--- src/rtl/bp_fpga_host_nbf_rx.sv ---
// NBF receiver: assembles UART bytes (opcode, addr LSB-first, data LSB-first) into packets queued in a circular buffer.
// Latency: packet visible on nbf_v_o the cycle after its last byte; error/overflow/timeout pulses are registered (1 cycle).
// Backpressure: none toward the UART; a packet completing into a full buffer without a same-cycle yumi is dropped. Optional timeout: BP_FPGA_HOST_NBF_RX_TIMEOUT_EN.
module bp_fpga_host_nbf_rx #(
    parameter int nbf_addr_width_p   = 40,
    parameter int nbf_data_width_p   = 64,
    parameter int nbf_opcode_width_p = 8,
    parameter int buffer_els_p       = 4,
    parameter int timeout_cycles_p   = 1000000
) (
    input  logic                          clk_i,
    input  logic                          reset_i,
    input  logic                          rx_v_i,
    input  logic [7:0]                    rx_data_i,
    input  logic                          rx_error_i,
    output logic [nbf_opcode_width_p-1:0] nbf_opcode_o,
    output logic [nbf_addr_width_p-1:0]   nbf_addr_o,
    output logic [nbf_data_width_p-1:0]   nbf_data_o,
    output logic                          nbf_v_o,
    input  logic                          nbf_yumi_i,
    output logic                          rx_error_o,
    output logic                          overflow_o,
    output logic                          timeout_o,
    output logic                          busy_o
);
    localparam int addr_bytes_lp = (nbf_addr_width_p + 7) / 8;
    localparam int data_bytes_lp = nbf_data_width_p / 8;
    localparam int max_bytes_lp  = (addr_bytes_lp > data_bytes_lp) ? addr_bytes_lp : data_bytes_lp;
    localparam int cnt_w_lp      = $clog2(max_bytes_lp + 1);
    localparam int pkt_w_lp      = nbf_opcode_width_p + nbf_addr_width_p + nbf_data_width_p;
    localparam int ptr_w_lp      = $clog2(buffer_els_p);
    localparam int occ_w_lp      = $clog2(buffer_els_p + 1);

    localparam logic [1:0] e_opcode = 2'd0;
    localparam logic [1:0] e_addr   = 2'd1;
    localparam logic [1:0] e_data   = 2'd2;

    logic [1:0]                   state_r;
    logic [cnt_w_lp-1:0]          cnt_r;
    logic [7:0]                   opcode_r;
    logic [addr_bytes_lp*8-1:0]   addr_r, addr_n;
    logic [nbf_data_width_p-1:0]  data_r, data_n;
    logic                         byte_v, last_addr, last_data, commit, timeout_fire;
    logic                         rx_error_r, overflow_r;

    logic [pkt_w_lp-1:0]          mem_r [buffer_els_p];
    logic [ptr_w_lp-1:0]          wr_ptr_r, rd_ptr_r;
    logic [occ_w_lp-1:0]          occ_r;
    logic                         full, empty, push, pop;
    logic [pkt_w_lp-1:0]          pkt_in, head;

    // A byte that arrives together with a line error is thrown away with the packet.
    assign byte_v    = rx_v_i & ~rx_error_i;
    assign last_addr = (cnt_r == cnt_w_lp'(addr_bytes_lp - 1));
    assign last_data = (cnt_r == cnt_w_lp'(data_bytes_lp - 1));
    assign commit    = byte_v && (state_r == e_data) && last_data;

    always_comb begin
        addr_n = addr_r;
        data_n = data_r;
        for (int i = 0; i < addr_bytes_lp; i++)
            if (cnt_r == cnt_w_lp'(i)) addr_n[i*8 +: 8] = rx_data_i;
        for (int i = 0; i < data_bytes_lp; i++)
            if (cnt_r == cnt_w_lp'(i)) data_n[i*8 +: 8] = rx_data_i;
    end

    always_ff @(posedge clk_i) begin
        if (reset_i) begin
            state_r    <= e_opcode;
            cnt_r      <= '0;
            rx_error_r <= 1'b0;
            overflow_r <= 1'b0;
        end else begin
            rx_error_r <= rx_error_i;
            overflow_r <= commit & full & ~nbf_yumi_i;
            if (rx_error_i) begin
                state_r <= e_opcode;
                cnt_r   <= '0;
            end else if (byte_v) begin
                case (state_r)
                    e_opcode: begin
                        state_r <= e_addr;
                        cnt_r   <= '0;
                    end
                    e_addr: begin
                        state_r <= last_addr ? e_data : e_addr;
                        cnt_r   <= last_addr ? '0 : cnt_r + cnt_w_lp'(1);
                    end
                    e_data: begin
                        state_r <= last_data ? e_opcode : e_data;
                        cnt_r   <= last_data ? '0 : cnt_r + cnt_w_lp'(1);
                    end
                    default: begin
                        state_r <= e_opcode;
                        cnt_r   <= '0;
                    end
                endcase
            end else if (timeout_fire) begin
                state_r <= e_opcode;
                cnt_r   <= '0;
            end
        end
    end

    // Every byte slot is rewritten each packet, so the assembly registers need no clearing.
    always_ff @(posedge clk_i) begin
        if (byte_v) begin
            if (state_r == e_opcode) opcode_r <= rx_data_i;
            if (state_r == e_addr)   addr_r   <= addr_n;
            if (state_r == e_data)   data_r   <= data_n;
        end
    end

`ifdef BP_FPGA_HOST_NBF_RX_TIMEOUT_EN
    localparam int idle_w_lp = $clog2(timeout_cycles_p + 1);
    logic [idle_w_lp-1:0] idle_r;
    logic                 timeout_r;

    // Fires on the idle cycle that brings the idle count up to timeout_cycles_p.
    assign timeout_fire = (state_r != e_opcode) && !rx_v_i && !rx_error_i &&
                          (idle_r == idle_w_lp'(timeout_cycles_p - 1));

    always_ff @(posedge clk_i) begin
        if (reset_i) begin
            idle_r    <= '0;
            timeout_r <= 1'b0;
        end else begin
            timeout_r <= timeout_fire;
            if (byte_v || rx_error_i || timeout_fire || (state_r == e_opcode))
                idle_r <= '0;
            else
                idle_r <= idle_r + idle_w_lp'(1);
        end
    end
    assign timeout_o = timeout_r;
`else
    assign timeout_fire = 1'b0;
    assign timeout_o    = 1'b0;
`endif

    assign full   = (occ_r == occ_w_lp'(buffer_els_p));
    assign empty  = (occ_r == '0);
    assign pop    = nbf_yumi_i & ~empty;
    // When full, a same-cycle yumi frees the head slot, which the new packet overwrites.
    assign push   = commit & (~full | nbf_yumi_i);
    assign pkt_in = {opcode_r[nbf_opcode_width_p-1:0], addr_r[nbf_addr_width_p-1:0], data_n};

    always_ff @(posedge clk_i) begin
        if (reset_i) begin
            wr_ptr_r <= '0;
            rd_ptr_r <= '0;
            occ_r    <= '0;
        end else begin
            if (push)
                wr_ptr_r <= (wr_ptr_r == ptr_w_lp'(buffer_els_p - 1)) ? '0 : wr_ptr_r + ptr_w_lp'(1);
            if (pop)
                rd_ptr_r <= (rd_ptr_r == ptr_w_lp'(buffer_els_p - 1)) ? '0 : rd_ptr_r + ptr_w_lp'(1);
            case ({push, pop})
                2'b10:   occ_r <= occ_r + occ_w_lp'(1);
                2'b01:   occ_r <= occ_r - occ_w_lp'(1);
                default: occ_r <= occ_r;
            endcase
        end
    end

    always_ff @(posedge clk_i) begin
        if (push) mem_r[wr_ptr_r] <= pkt_in;
    end

    assign head = empty ? '0 : mem_r[rd_ptr_r];
    assign {nbf_opcode_o, nbf_addr_o, nbf_data_o} = head;
    assign nbf_v_o    = ~empty;
    assign rx_error_o = rx_error_r;
    assign overflow_o = overflow_r;
    assign busy_o     = (state_r != e_opcode);
endmodule
--- config.mk ---
export PLATFORM = ihp-sg13g2
export DESIGN_NAME = bp_fpga_host_nbf_rx
export DESIGN_NICKNAME = d
export VERILOG_FILES = /design/src/rtl/bp_fpga_host_nbf_rx.sv
export SDC_FILE = /design/constraint.sdc
export NUM_CORES = 1
export LEC_CHECK = 0
export BUFFER_PORTS_ARGS = -buffer_cell sg13g2_buf_2
export CAP_MARGIN = 0
export CELL_PAD_IN_SITES_DETAIL_PLACEMENT = 2
export CELL_PAD_IN_SITES_GLOBAL_PLACEMENT = 2
export CORE_UTILIZATION = 45
export DETAILED_ROUTE_END_ITERATION = 10
export PLACE_DENSITY_LB_ADDON = 0.1
export REMOVE_ABC_BUFFERS = 1
export SYNTH_ARGS = -nofsm -noshare
export SYNTH_HDL_FRONTEND = slang
export SYNTH_SLANG_ARGS = --single-unit
--- constraint.sdc ---
create_clock -name clk_i -period 1.7 [get_ports clk_i]
set_clock_uncertainty 0.2 [all_clocks]
set_input_delay 0.255 -clock clk_i [delete_from_list [all_inputs] [get_ports clk_i]]
set_output_delay 0.255 -clock clk_i [all_outputs]
set_load 0.01 [all_outputs]
# Word-level counts from Yosys, hierarchy flattened
# Memory sizes are Yosys's and may differ from the RTL's. A register that Yosys moved wholly into a read port is not among the register bits.
# Index checks and enable logic that the tools add are counted.
# word_totals
register_bits	127
ramBits	448
in_bits	13
output_inout_bits	117
elab_cells	83
mem_count	1
# memory_table
memory	depth	word_bits	rd	rd_clocked_by_memory_dff	wr	line_no	rtl
mem_r	4	112	1	1	1	46	logic [pkt_w_lp-1:0] mem_r [buffer_els_p];
# classes
addsub	5
n_eq_ne	14
muxes	24
n_bitwise	10
n_reduce_logical	15
# op_table
operator	n
$mux W112	1
$mux W8	8
$eq A4 B3 Y1 const B	4
$reduce_and A3 Y1	5
$mux W2	7
$mux W4	3
$eq A2 B2 Y1 const B	4
$eq A4 B2 Y1 const B	2
$pmux W4 S2	1
$pmux W2 S3	1
$pmux W3 S2	1
$and A1 B1 Y1	5
$add A2 B1 Y2 const B	2
$add A4 B1 Y4 const B	1
$eq A2 B1 Y1 const B	2
$eq A4 B1 Y1 const B	1
$logic_not A4 Y1	1
$not A1 Y1	4
$reduce_and A2 Y1	2
$reduce_bool A2 Y1	2
$add A3 B1 Y3 const B	1
$eq A3 B3 Y1 const B	1
$logic_not A3 Y1	1
$sub A3 B1 Y3 const B	1
5 further kinds	7

# Longest topological paths before layout
# Gate-level depths: netlist of the first run.
# depth
ltp_word	7
depth_mapped	11
depth_no_buf	5

# Worst setup path before layout of the first run
# No wires, ideal clock.
# synth_path
path_type	input -> register
from	input port rx_error_i
to	memory mem_r[3][100] in the netlist's numbering
setup_time_ns	0.118
t_arrival_ns	1.226
required_time_ns	1.382
slack_ns	0.156
cell_stages	9
path_cell_list	nand2b_1 -> buf_2 -> nor4_2 -> buf_4 -> nand4_1 -> buf_4 -> buf_8 -> buf_8 -> mux2_1
# synth_between
elab_chain_cells	7
# synth_lines
item	line_no	rtl
from (decl)	15	input logic rx_error_i,
$not A1 Y1	53	assign byte_v = rx_v_i & ~rx_error_i;
$and A1 B1 Y1	53	
$logic_and A1 B1 Y1 (2 in series)	56	assign commit = byte_v && (state_r == e_data) && last_data;
$and A1 B1 Y1	145	assign push = commit & (~full | nbf_yumi_i);
$mux W1	167	if (push) mem_r[wr_ptr_r] <= pkt_in;
$mux W1 (not written as such)	167	
to (decl)	46	
# No other way between the ends.

==> results of run 1 <==
synth_stat cells, types with 3 or more instances:
master,instances,area [sq um]
a21oi_1,191,1730
and2_1,62,562
buf_1,119,864
buf_2,54,490
buf_4,29,421
buf_8,37,873
dfrbpq_1,577,28300
inv_1,7,38.1
mux2_1,249,4520
mux4_1,112,4270
nand2_1,204,1480
nand2b_1,4,36.3
nand3_1,8,72.6
nand3b_1,3,38.1
nand4_1,3,32.7
nor2_1,135,980
nor2b_1,125,1130
nor3_1,11,99.8
nor4_2,3,65.3
o21ai_1,196,1780
xnor2_1,4,58.1
area by class of cell:
type | count | area share
sequential | 577 | 0.464
timing repair buffer | 469 | 0.108
inverter | 7 | 0.000625
clock buffer | 98 | 0.0729
clock inverter | 1 | 0.0000892
tie | 578 | 0.0688
multi-input combinational | 1329 | 0.286
registers in the layout (all words and copies together) (netlist names), 2 cells and up, named ones only:
signal    cells
wr_ptr_r      2
cnt_r         4
mem_r       448
occ_r         3
state_r       2
data_r       64
rd_ptr_r      2
opcode_r      8
addr_r       40
critical path: stages, from the launching register on:
cell and delay (ns):
dfrbpq_2 0.20, buf_8 0.11, buf_16 0.10, buf_8 0.08
mux4_1 0.26, nor2b_2 0.11, buf_2 0.08
cells by family (layout without fill, tap and decap cells):
kind of cell | Yosys count | count (layout)
AO/OA/AOI/OAI | 390 | 390
XOR/XNOR | 6 | 6
buffers and inverters | 248 | 575
flip-flops | 577 | 577
multiplexers | 361 | 361
other | 2 | 578
AND/OR/NAND/NOR | 572 | 572
stage by stage:
step	cells	setup WS (ns)	cell area (sq um)
2_1_floorplan	2491	-5.22	49600
3_3_place_gp	2915	-0.188	54600
3_5_place_dp	2917	-0.334	54600
4_1_cts	3034	-0.102	60000
5_1_grt	3059	-0.140	61000
6_report	3059	-0.0255	61000
worst max path at each step:
stage	start	end	slack (ns)	cells past startpoint
after floorplan	rx_error_i	mem_r[2][0]$_DFFE_PP_	-5.22	4
after global placement	rx_error_i	mem_r[2][38]$_DFFE_PP_	-0.19	9
after detailed placement	rx_v_i	mem_r[0][44]$_DFFE_PP_	-0.33	11
after CTS	flip-flop	nbf_addr_o[2]	-0.10	6
after global routing	flip-flop	nbf_data_o[22]	-0.14	6
final	flip-flop	nbf_data_o[22]	-0.03	6
power breakdown:
part	switching (W)	internal, W
sequential	0.0000947	0.0186
clock	0.00424	0.00837
combinational	0.000366	0.000116
routing by layer:
| metal | part of all wire | wire, um | global-route usage |
|---|---|---|---|
| Metal5 | 0 | 0 | 0 |
| Metal4 | 0.014 | 1400 | 0 |
| Metal3 | 0.43 | 43800 | 0.157 |
| Metal2 | 0.56 | 57500 | 0.257 |
repair_timing:
| action | 4_1_cts | 5_1_grt |
|---|---|---|
| pin swaps | 2 | 9 |
| setup endpoints to repair | 312 | 349 |
| hold buffers | 6 | 0 |
| setup buffers | 12 | 27 |
| gates resized for setup | 99 | 128 |
| endpoints found under the hold margin | 9 | 0 |
==> results.ini, run 1 <==
[grt]
grt.overflow.total=0
grt_pass1_wl_um=156000
grt_max_degree=17
grt_pass1_vias=20200
grt_use_total=0.101
antenna_found_initial=0

[finish]
drive_gt1_frac=0.177
area_delta_synth_final_pct=26.7
utilization=0.575
layout_common_cells=577 x tiehi, 568 x dfrbpq_1, 249 x mux2_1
seq_area_sq_um=28300
nNetsFinal=3065
fill_cells=5764
multi_input_area_sq_um=17400
mostFrequentLayoutCell=tiehi
diodes=0

[die]
taps=0
die_area_sq_um=131000
rows=86
die_x_um=362
placeableCoreArea_sq_um=106000
dieHeight_um=362
io_pins=130
initial_core_util=0.454

[sta]
slew_headroom=0.867
hold_slack_ns=0.0637
tightest_slew_ns=0.333
drv_fanout=1
hold_viol=0
fmax_ghz=0.580
finalMaxSlewViolations=0
post-route-min-period_ns=1.73
fin_ws_ns=-0.0255
grt_setup_unrepaired=true
fin_crit_sh=1.01
setup_viol=16
fin_setup_tns_ns=-0.208

[synthesis]
synth_compound_area_frac=0.0737
syn_area_sq_um=48200
ys_types=35
synthCells=2156
synth_xor_area_frac=0.00181
yosys.area_share.simple=0.0971
ys_seq_area_frac=0.587
synthFlopType=dfrbpq_1
synth_comb_area_leader=multiplexers
synth_warnings=1
yosys-mux-area-fraction=0.182
synth.avg_cell_area_sq_um=22.3
synth-seq-cells=577

[placement]
port-buffer-count=128
place_hpwl_um=74600
routabilityCongestion=0.470

[min_path]
min_path_type=in2reg
hold_path.startpoint=rx_data_i[3]
whs_endpoint=addr_r[19]$_DFFE_PP_
whs_path_depth=2

[critical_path]
worstPathArrival_ns=1.27
cp.required_ns=1.24
r2r-end=mem_r[1][41]$_DFFE_PP_
path_class=reg2out
end_kind=output port
worst_setup_path_start_kind=flip-flop
crit_fanout=7
reg2reg_depth=9
r2r_setup_slack_ns=0.02
worstReg2RegStart=cnt_r[0]$_SDFFE_PP0P_

[status]
violations=fanout limit, setup timing
status=finished with violations

[drt]
drc=0
drtPass1Iterations=4
viasPerCell=5.83
wl_per_cell_um=33.6
routed_wl_um=103000
vias=17800
postRouteAntennaNets=0
drtIter0Drc=715

[clock_network]
clkTransAtPathRegs_ns=0.03
tritoncts=done
worstSkewPairLatency_ns=0.34
cts_buffers=90
htree_num_levels=4
cts_sinks=577
root_buffer=buf_16
cts_buffer_depth=3

[job]
maxCapViolations=0

[pwr]
vdd_drop_max_mv=13.0
leakagePower_nw=3230
p_total_w=0.0317
power.density_nw_per_um2=520

Note: power is estimated with default switching activity, not from simulation.
==> run 2, diff against run 1 <==
CORE_ASPECT_RATIO = 0.75   (was default)
REMOVE_ABC_BUFFERS = default   (was 1)
==> run 2 against run 1 <==
Effect of this change:
- the flow still finishes with violations (fanout limit, setup timing)
- critical path depth up 3
- register-to-register slack worse by 0.09 ns
- sequential share of layout area decreased by 0.20 points
- final cell count rose by 0.75%
- combinational power is essentially flat
- routed wire length increased by 3.7%
- final area up 0.43%
- fmax fell by 2.5%
- clock power is essentially flat
- core utilization rose by 0.56 points
- non-clock buffer count is 23 higher
- die area is 0.18% higher
- critical endpoint is now mem_r[3][82]$_DFFE_PP_
- highest routed layer unchanged
==> results.ini, run 2 (same netlist as run 1, synthesis figures left out) <==
[clock_network]
worstSkewPairLatency_ns=0.33
cts_buffer_depth=3
cts_buffers=90
clkTransAtPathRegs_ns=0.03
cts_sinks=577
htree_num_levels=4
tritoncts=done
root_buffer=buf_16

[drt]
postRouteAntennaNets=0
vias=18000
wl_per_cell_um=34.6
drc=0
drtIter0Drc=626
viasPerCell=5.83
routed_wl_um=107000
drtPass1Iterations=4

[finish]
diodes=0
area_delta_synth_final_pct=27.2
fin_cells=3082
largest_register_ff_count=448
final_area_sq_um=61300
drive_gt1_frac=0.172
mostFrequentLayoutCell=tiehi
reg_top3=mem_r (448), data_r (64), addr_r (40)
layout_common_cells=577 x tiehi, 569 x dfrbpq_1, 249 x mux2_1
regMostFlops=mem_r
nNetsFinal=3088

[pwr]
vdd_drop_max_mv=22.2
leakagePower_nw=3190
pwr-share-seq=0.588
power.density_nw_per_um2=518
switchingPower_w=0.00468
switching_share=0.148
combPwrFrac=0.015
intPower_w=0.0270
p_clk_frac=0.397

[sta]
finalMaxSlewViolations=0
fmax_ghz=0.565
fin_setup_tns_ns=-3.55
post-route-min-period_ns=1.77
hold_slack_ns=0.0792
drv_fanout=1
fin_crit_sh=1.04
setup_viol=153
tightest_slew_ns=0.356
fin_ws_ns=-0.0697
grt_setup_unrepaired=true
hold_viol=0
slew_headroom=0.858

[critical_path]
r2r_setup_slack_ns=-0.07
reg2reg_depth=9
cp.required_ns=1.71
crit_fanout=7
worstReg2RegStart=cnt_r[3]$_SDFFE_PP0P_
critPathCapture=mem_r[3][82]$_DFFE_PP_
end_kind=flip-flop
worst_setup_path_start_kind=flip-flop
startpoint=cnt_r[3]$_SDFFE_PP0P_
r2r-end=mem_r[3][82]$_DFFE_PP_
crit_chain=nand2b_1, nor4_2, buf_1, nand4_1, buf_8, buf_1, buf_8, buf_4, mux2_1
path_class=reg2reg
crit_slowest_cell=dfrbpq_2
slowest_delay_ns=0.22
worstPathArrival_ns=1.78

[placement]
place_inst=2932
place_ws_ns=-0.210
placed_area_sq_um=54500
port-buffer-count=128
routabilityCongestion=0.461
place_hpwl_um=76500

[die]
die_area_sq_um=131000
placeableCoreArea_sq_um=106000
dieHeight_um=318
rows=74
taps=0
io_pins=130
initial_core_util=0.456
die_x_um=413

[grt]
grt_use_total=0.102
grt.overflow.total=0
grt_max_degree=17
grt_pass1_vias=20300
grt_pass1_wl_um=158000
antenna_found_initial=0

[status]
status=finished with violations
violations=fanout limit, setup timing

[min_path]
min_path_type=reg2reg

[job]
maxCapViolations=0

## run 2: worst min-delay path by stage
| stage | from | end | slack, ns | depth (start not counted) |
|---|---|---|---|---|
| 2_1_floorplan | mem_r[1][34]$_DFFE_PP_ | mem_r[1][34]$_DFFE_PP_ | 0.06 | 2 |
| 3_3_place_gp | mem_r[2][6]$_DFFE_PP_ | mem_r[2][6]$_DFFE_PP_ | 0.07 | 2 |
| 3_5_place_dp | mem_r[2][0]$_DFFE_PP_ | mem_r[2][0]$_DFFE_PP_ | 0.08 | 2 |
| 4_1_cts | rx_data_i[1] | addr_r[25]$_DFFE_PP_ | 0.04 | 2 |
| 5_1_grt | rx_data_i[1] | addr_r[25]$_DFFE_PP_ | 0.04 | 2 |
| 6_report | mem_r[2][38]$_DFFE_PP_ | mem_r[2][38]$_DFFE_PP_ | 0.08 | 2 |
## run 2: through the flow
stage	total power, W	util
global route	0.0324	0.581
finish	0.0317	0.581
global placement	0.0192	0.517
floorplan	0.0191	-
CTS	0.0318	0.569
detailed placement	0.0192	0.517
## run 2: timing repair
item	4_1_cts	5_1_grt
setup buffers	14	36
pin swaps	5	9
setup endpoints to repair	131	334
resized for setup	107	144
hold buffers	3	0
endpoints found under the hold margin	2	0
## run 2: power by group through the flow
stage / clock network, W / logic (W) / registers, W
floorplan: 0 / 0.000353 / 0.0187
global placement: 0 / 0.000415 / 0.0188
detailed placement: 0 / 0.000428 / 0.0188
CTS: 0.0127 / 0.000436 / 0.0187
global route: 0.0132 / 0.000549 / 0.0187
finish: 0.0126 / 0.000479 / 0.0187
## run 2: layout make-up
cell class,count,area [sq um]
flip-flops and latches,577,28300
inverters,7,39.9
clock inverters,1,5.44
fillers,5697,44300
clock buffers,98,4450
tie cells,578,4190
multi-input cells,1329,17400
repair buffers,492,6910
## run 2: per-layer routing
layer   vias up  GRT usage  wire length (um)
Metal1     9323          -                 -
Metal2     8495      0.256             60000
Metal3      147      0.162             45300
Metal4        0   0.000922              1270
Metal5        -          0                 0
## run 2: critical path: cells and delay by family (launching register included)
kind                   cells  cell delay (ns)
buffers and inverters      5             0.56
flip-flops                 1             0.22
multiplexers               1             0.13
AND/OR/NAND/NOR            3             0.53
==> run 3, diff against run 2 <==
ABC_CLOCK_PERIOD_IN_PS = 1700   (was default)
CORE_MARGIN = 35   (was default)
==> run 3 against run 2 <==
Effect of this change:
- first-iteration DRC count is 7.8% higher
- die area is 20% higher
- register-to-register slack worse by 0.04 ns
- non-clock buffer count is 20 higher
- the run still ends with fanout limit, setup timing unresolved
- sequential power hardly changed
- count of clock-buffer cells in the layout stayed put
- clock power hardly changed
- flip-flop and latch count stayed put
- final area is 3.1% higher
==> results.ini, run 3 (same netlist as run 1, synthesis figures left out) <==
[drt]
drtPass1Iterations=5
wl_metal4_um=1250
metal3_length_um=49100
postRouteAntennaNets=0
drtIter0Drc=675
wl_per_cell_um=37.3
drc=0
routed_wl_um=116000
wl_metal2_um=65300
viasPerCell=5.94
vias=18400

[placement]
port-buffer-count=128
routabilityCongestion=0.490
place_ws_ns=-0.272
place_hpwl_um=79100
place_inst=2919

[job]
maxCapViolations=0

[sta]
fin_ws_ns=-0.112
finalMaxSlewViolations=0
hold_viol=0
slew_headroom=0.861
setup_viol=218
drv_fanout=1
fin_setup_tns_ns=-9.28
post-route-min-period_ns=1.81
fin_crit_sh=1.07
hold_slack_ns=0.0841
grt_setup_unrepaired=true
tightest_slew_ns=0.349
fmax_ghz=0.552

[die]
die_area_sq_um=158000
initial_core_util=0.456
taps=0
io_pins=130
rows=74
placeableCoreArea_sq_um=106000
die_x_um=448
dieHeight_um=353

[pwr]
power.density_nw_per_um2=504
vdd_drop_max_mv=27.4
leakagePower_nw=3130

[status]
status=finished with violations
violations=fanout limit, setup timing

[finish]
regMostFlops=mem_r
multi_input_area_sq_um=17600
reg_top3=mem_r (448), data_r (64), addr_r (40)
mostFrequentLayoutCell=tiehi
seq_area_sq_um=28300
largest_register_ff_count=448
layout_common_cells=577 x tiehi, 566 x dfrbpq_1, 249 x mux2_1
fin_cells=3102
drive_gt1_frac=0.205
utilization=0.598
diodes=0
area_delta_synth_final_pct=31.2
fill_cells=5543
nNetsFinal=3108

[critical_path]
cp_top_family=buffers and inverters
crit_slowest_cell=or4_1
critPathBufInv=6
r2r-end=mem_r[1][16]$_DFFE_PP_
crit_chain=nor2b_2, nand4_1, buf_2, buf_2, buf_8, or4_1, buf_8, buf_16, buf_16, nand2_1, o21ai_1
r2r_setup_slack_ns=-0.11
worst_setup_path_start_kind=flip-flop
path_depth=11
worstReg2RegStart=cnt_r[0]$_SDFFE_PP0P_
slowest_delay_ns=0.24
end_kind=flip-flop
startpoint=cnt_r[0]$_SDFFE_PP0P_
cp.required_ns=1.70
worstPathArrival_ns=1.81
crit_fanout=7
path_class=reg2reg
critPathCapture=mem_r[1][16]$_DFFE_PP_
reg2reg_depth=11

[clock_network]
cts_buffer_depth=3
htree_num_levels=4
worstSkewPairLatency_ns=0.33
cts_sinks=577
tritoncts=done
clkTransAtPathRegs_ns=0.02
cts_buffers=90
root_buffer=buf_16

[grt]
grt_pass1_vias=20300
grt.overflow.total=0
antenna_found_initial=0
grt_use_total=0.0864
grt_max_degree=17
grt_pass1_wl_um=162000

[min_path]
min_path_type=reg2reg

## run 3: cell types whose count changed in the layout (fill, tap and decap cells not counted), sizes merged
cell,before,now
dlygate4sd3,3,4
buf,587,606
## run 3: worst min-delay path by stage
| stage | slack [ns] | start | endpoint | cells past startpoint |
|---|---|---|---|---|
| 2_1_floorplan | 0.06 | mem_r[1][34]$_DFFE_PP_ | mem_r[1][34]$_DFFE_PP_ | 2 |
| 3_3_place_gp | 0.07 | mem_r[3][59]$_DFFE_PP_ | mem_r[3][59]$_DFFE_PP_ | 2 |
| 3_5_place_dp | 0.08 | mem_r[2][46]$_DFFE_PP_ | mem_r[2][46]$_DFFE_PP_ | 2 |
| 4_1_cts | 0.04 | nbf_yumi_i | occ_r[0]$_SDFFE_PP0P_ | 4 |
| 5_1_grt | 0.05 | rx_data_i[6] | data_r[62]$_DFFE_PP_ | 2 |
| 6_report | 0.08 | mem_r[2][55]$_DFFE_PP_ | mem_r[2][55]$_DFFE_PP_ | 2 |
## run 3: metrics by stage
step                total power [W]  cell area (sq um)
floorplan                    0.0191              52300
global placement             0.0192              54400
detailed placement           0.0192              54400
CTS                          0.0318              60200
global route                 0.0325              63200
finish                       0.0318              63200
## run 3: tightest hold or removal path, cell delays in order, from the launching register on
cell and delay, ns:
dfrbpq_1 0.17, nand2_1 0.04, o21ai_1 0.04
## run 3: final cells by class
cell class / instances / area share
Clock inverter: 1 / 0.0000862
Inverter: 7 / 0.000603
Timing Repair Buffer: 512 / 0.135
Multi-Input combinational cell: 1329 / 0.279
Clock buffer: 98 / 0.0704
Sequential cell: 577 / 0.448
Tie cell: 578 / 0.0664
## run 3: repair_timing
item                                    in CTS  in global routing
endpoints found under the hold margin        6                  0
pin swaps                                    5                  7
setup buffers                               29                 60
cloned                                       0                  0
hold buffers                                 4                  0
endpoints found under the setup margin     327                542
resized for setup                          127                302
## run 3: routing by layer
layer | global-route usage | vias up | share of wire
Metal1 | - | 9354 | -
Metal5 | 0 | - | 0
Metal2 | 0.211 | 8905 | 0.56
Metal4 | 0.000181 | 0 | 0.011
Metal3 | 0.141 | 159 | 0.42
## run 3: power by group
| part | switching [W] | total (W) | internal [W] |
|---|---|---|---|
| clock network | 0.00430 | 0.0127 | 0.00837 |
| logic | 0.000383 | 0.000492 | 0.000108 |
| registers | 0.000107 | 0.0187 | 0.0186 |
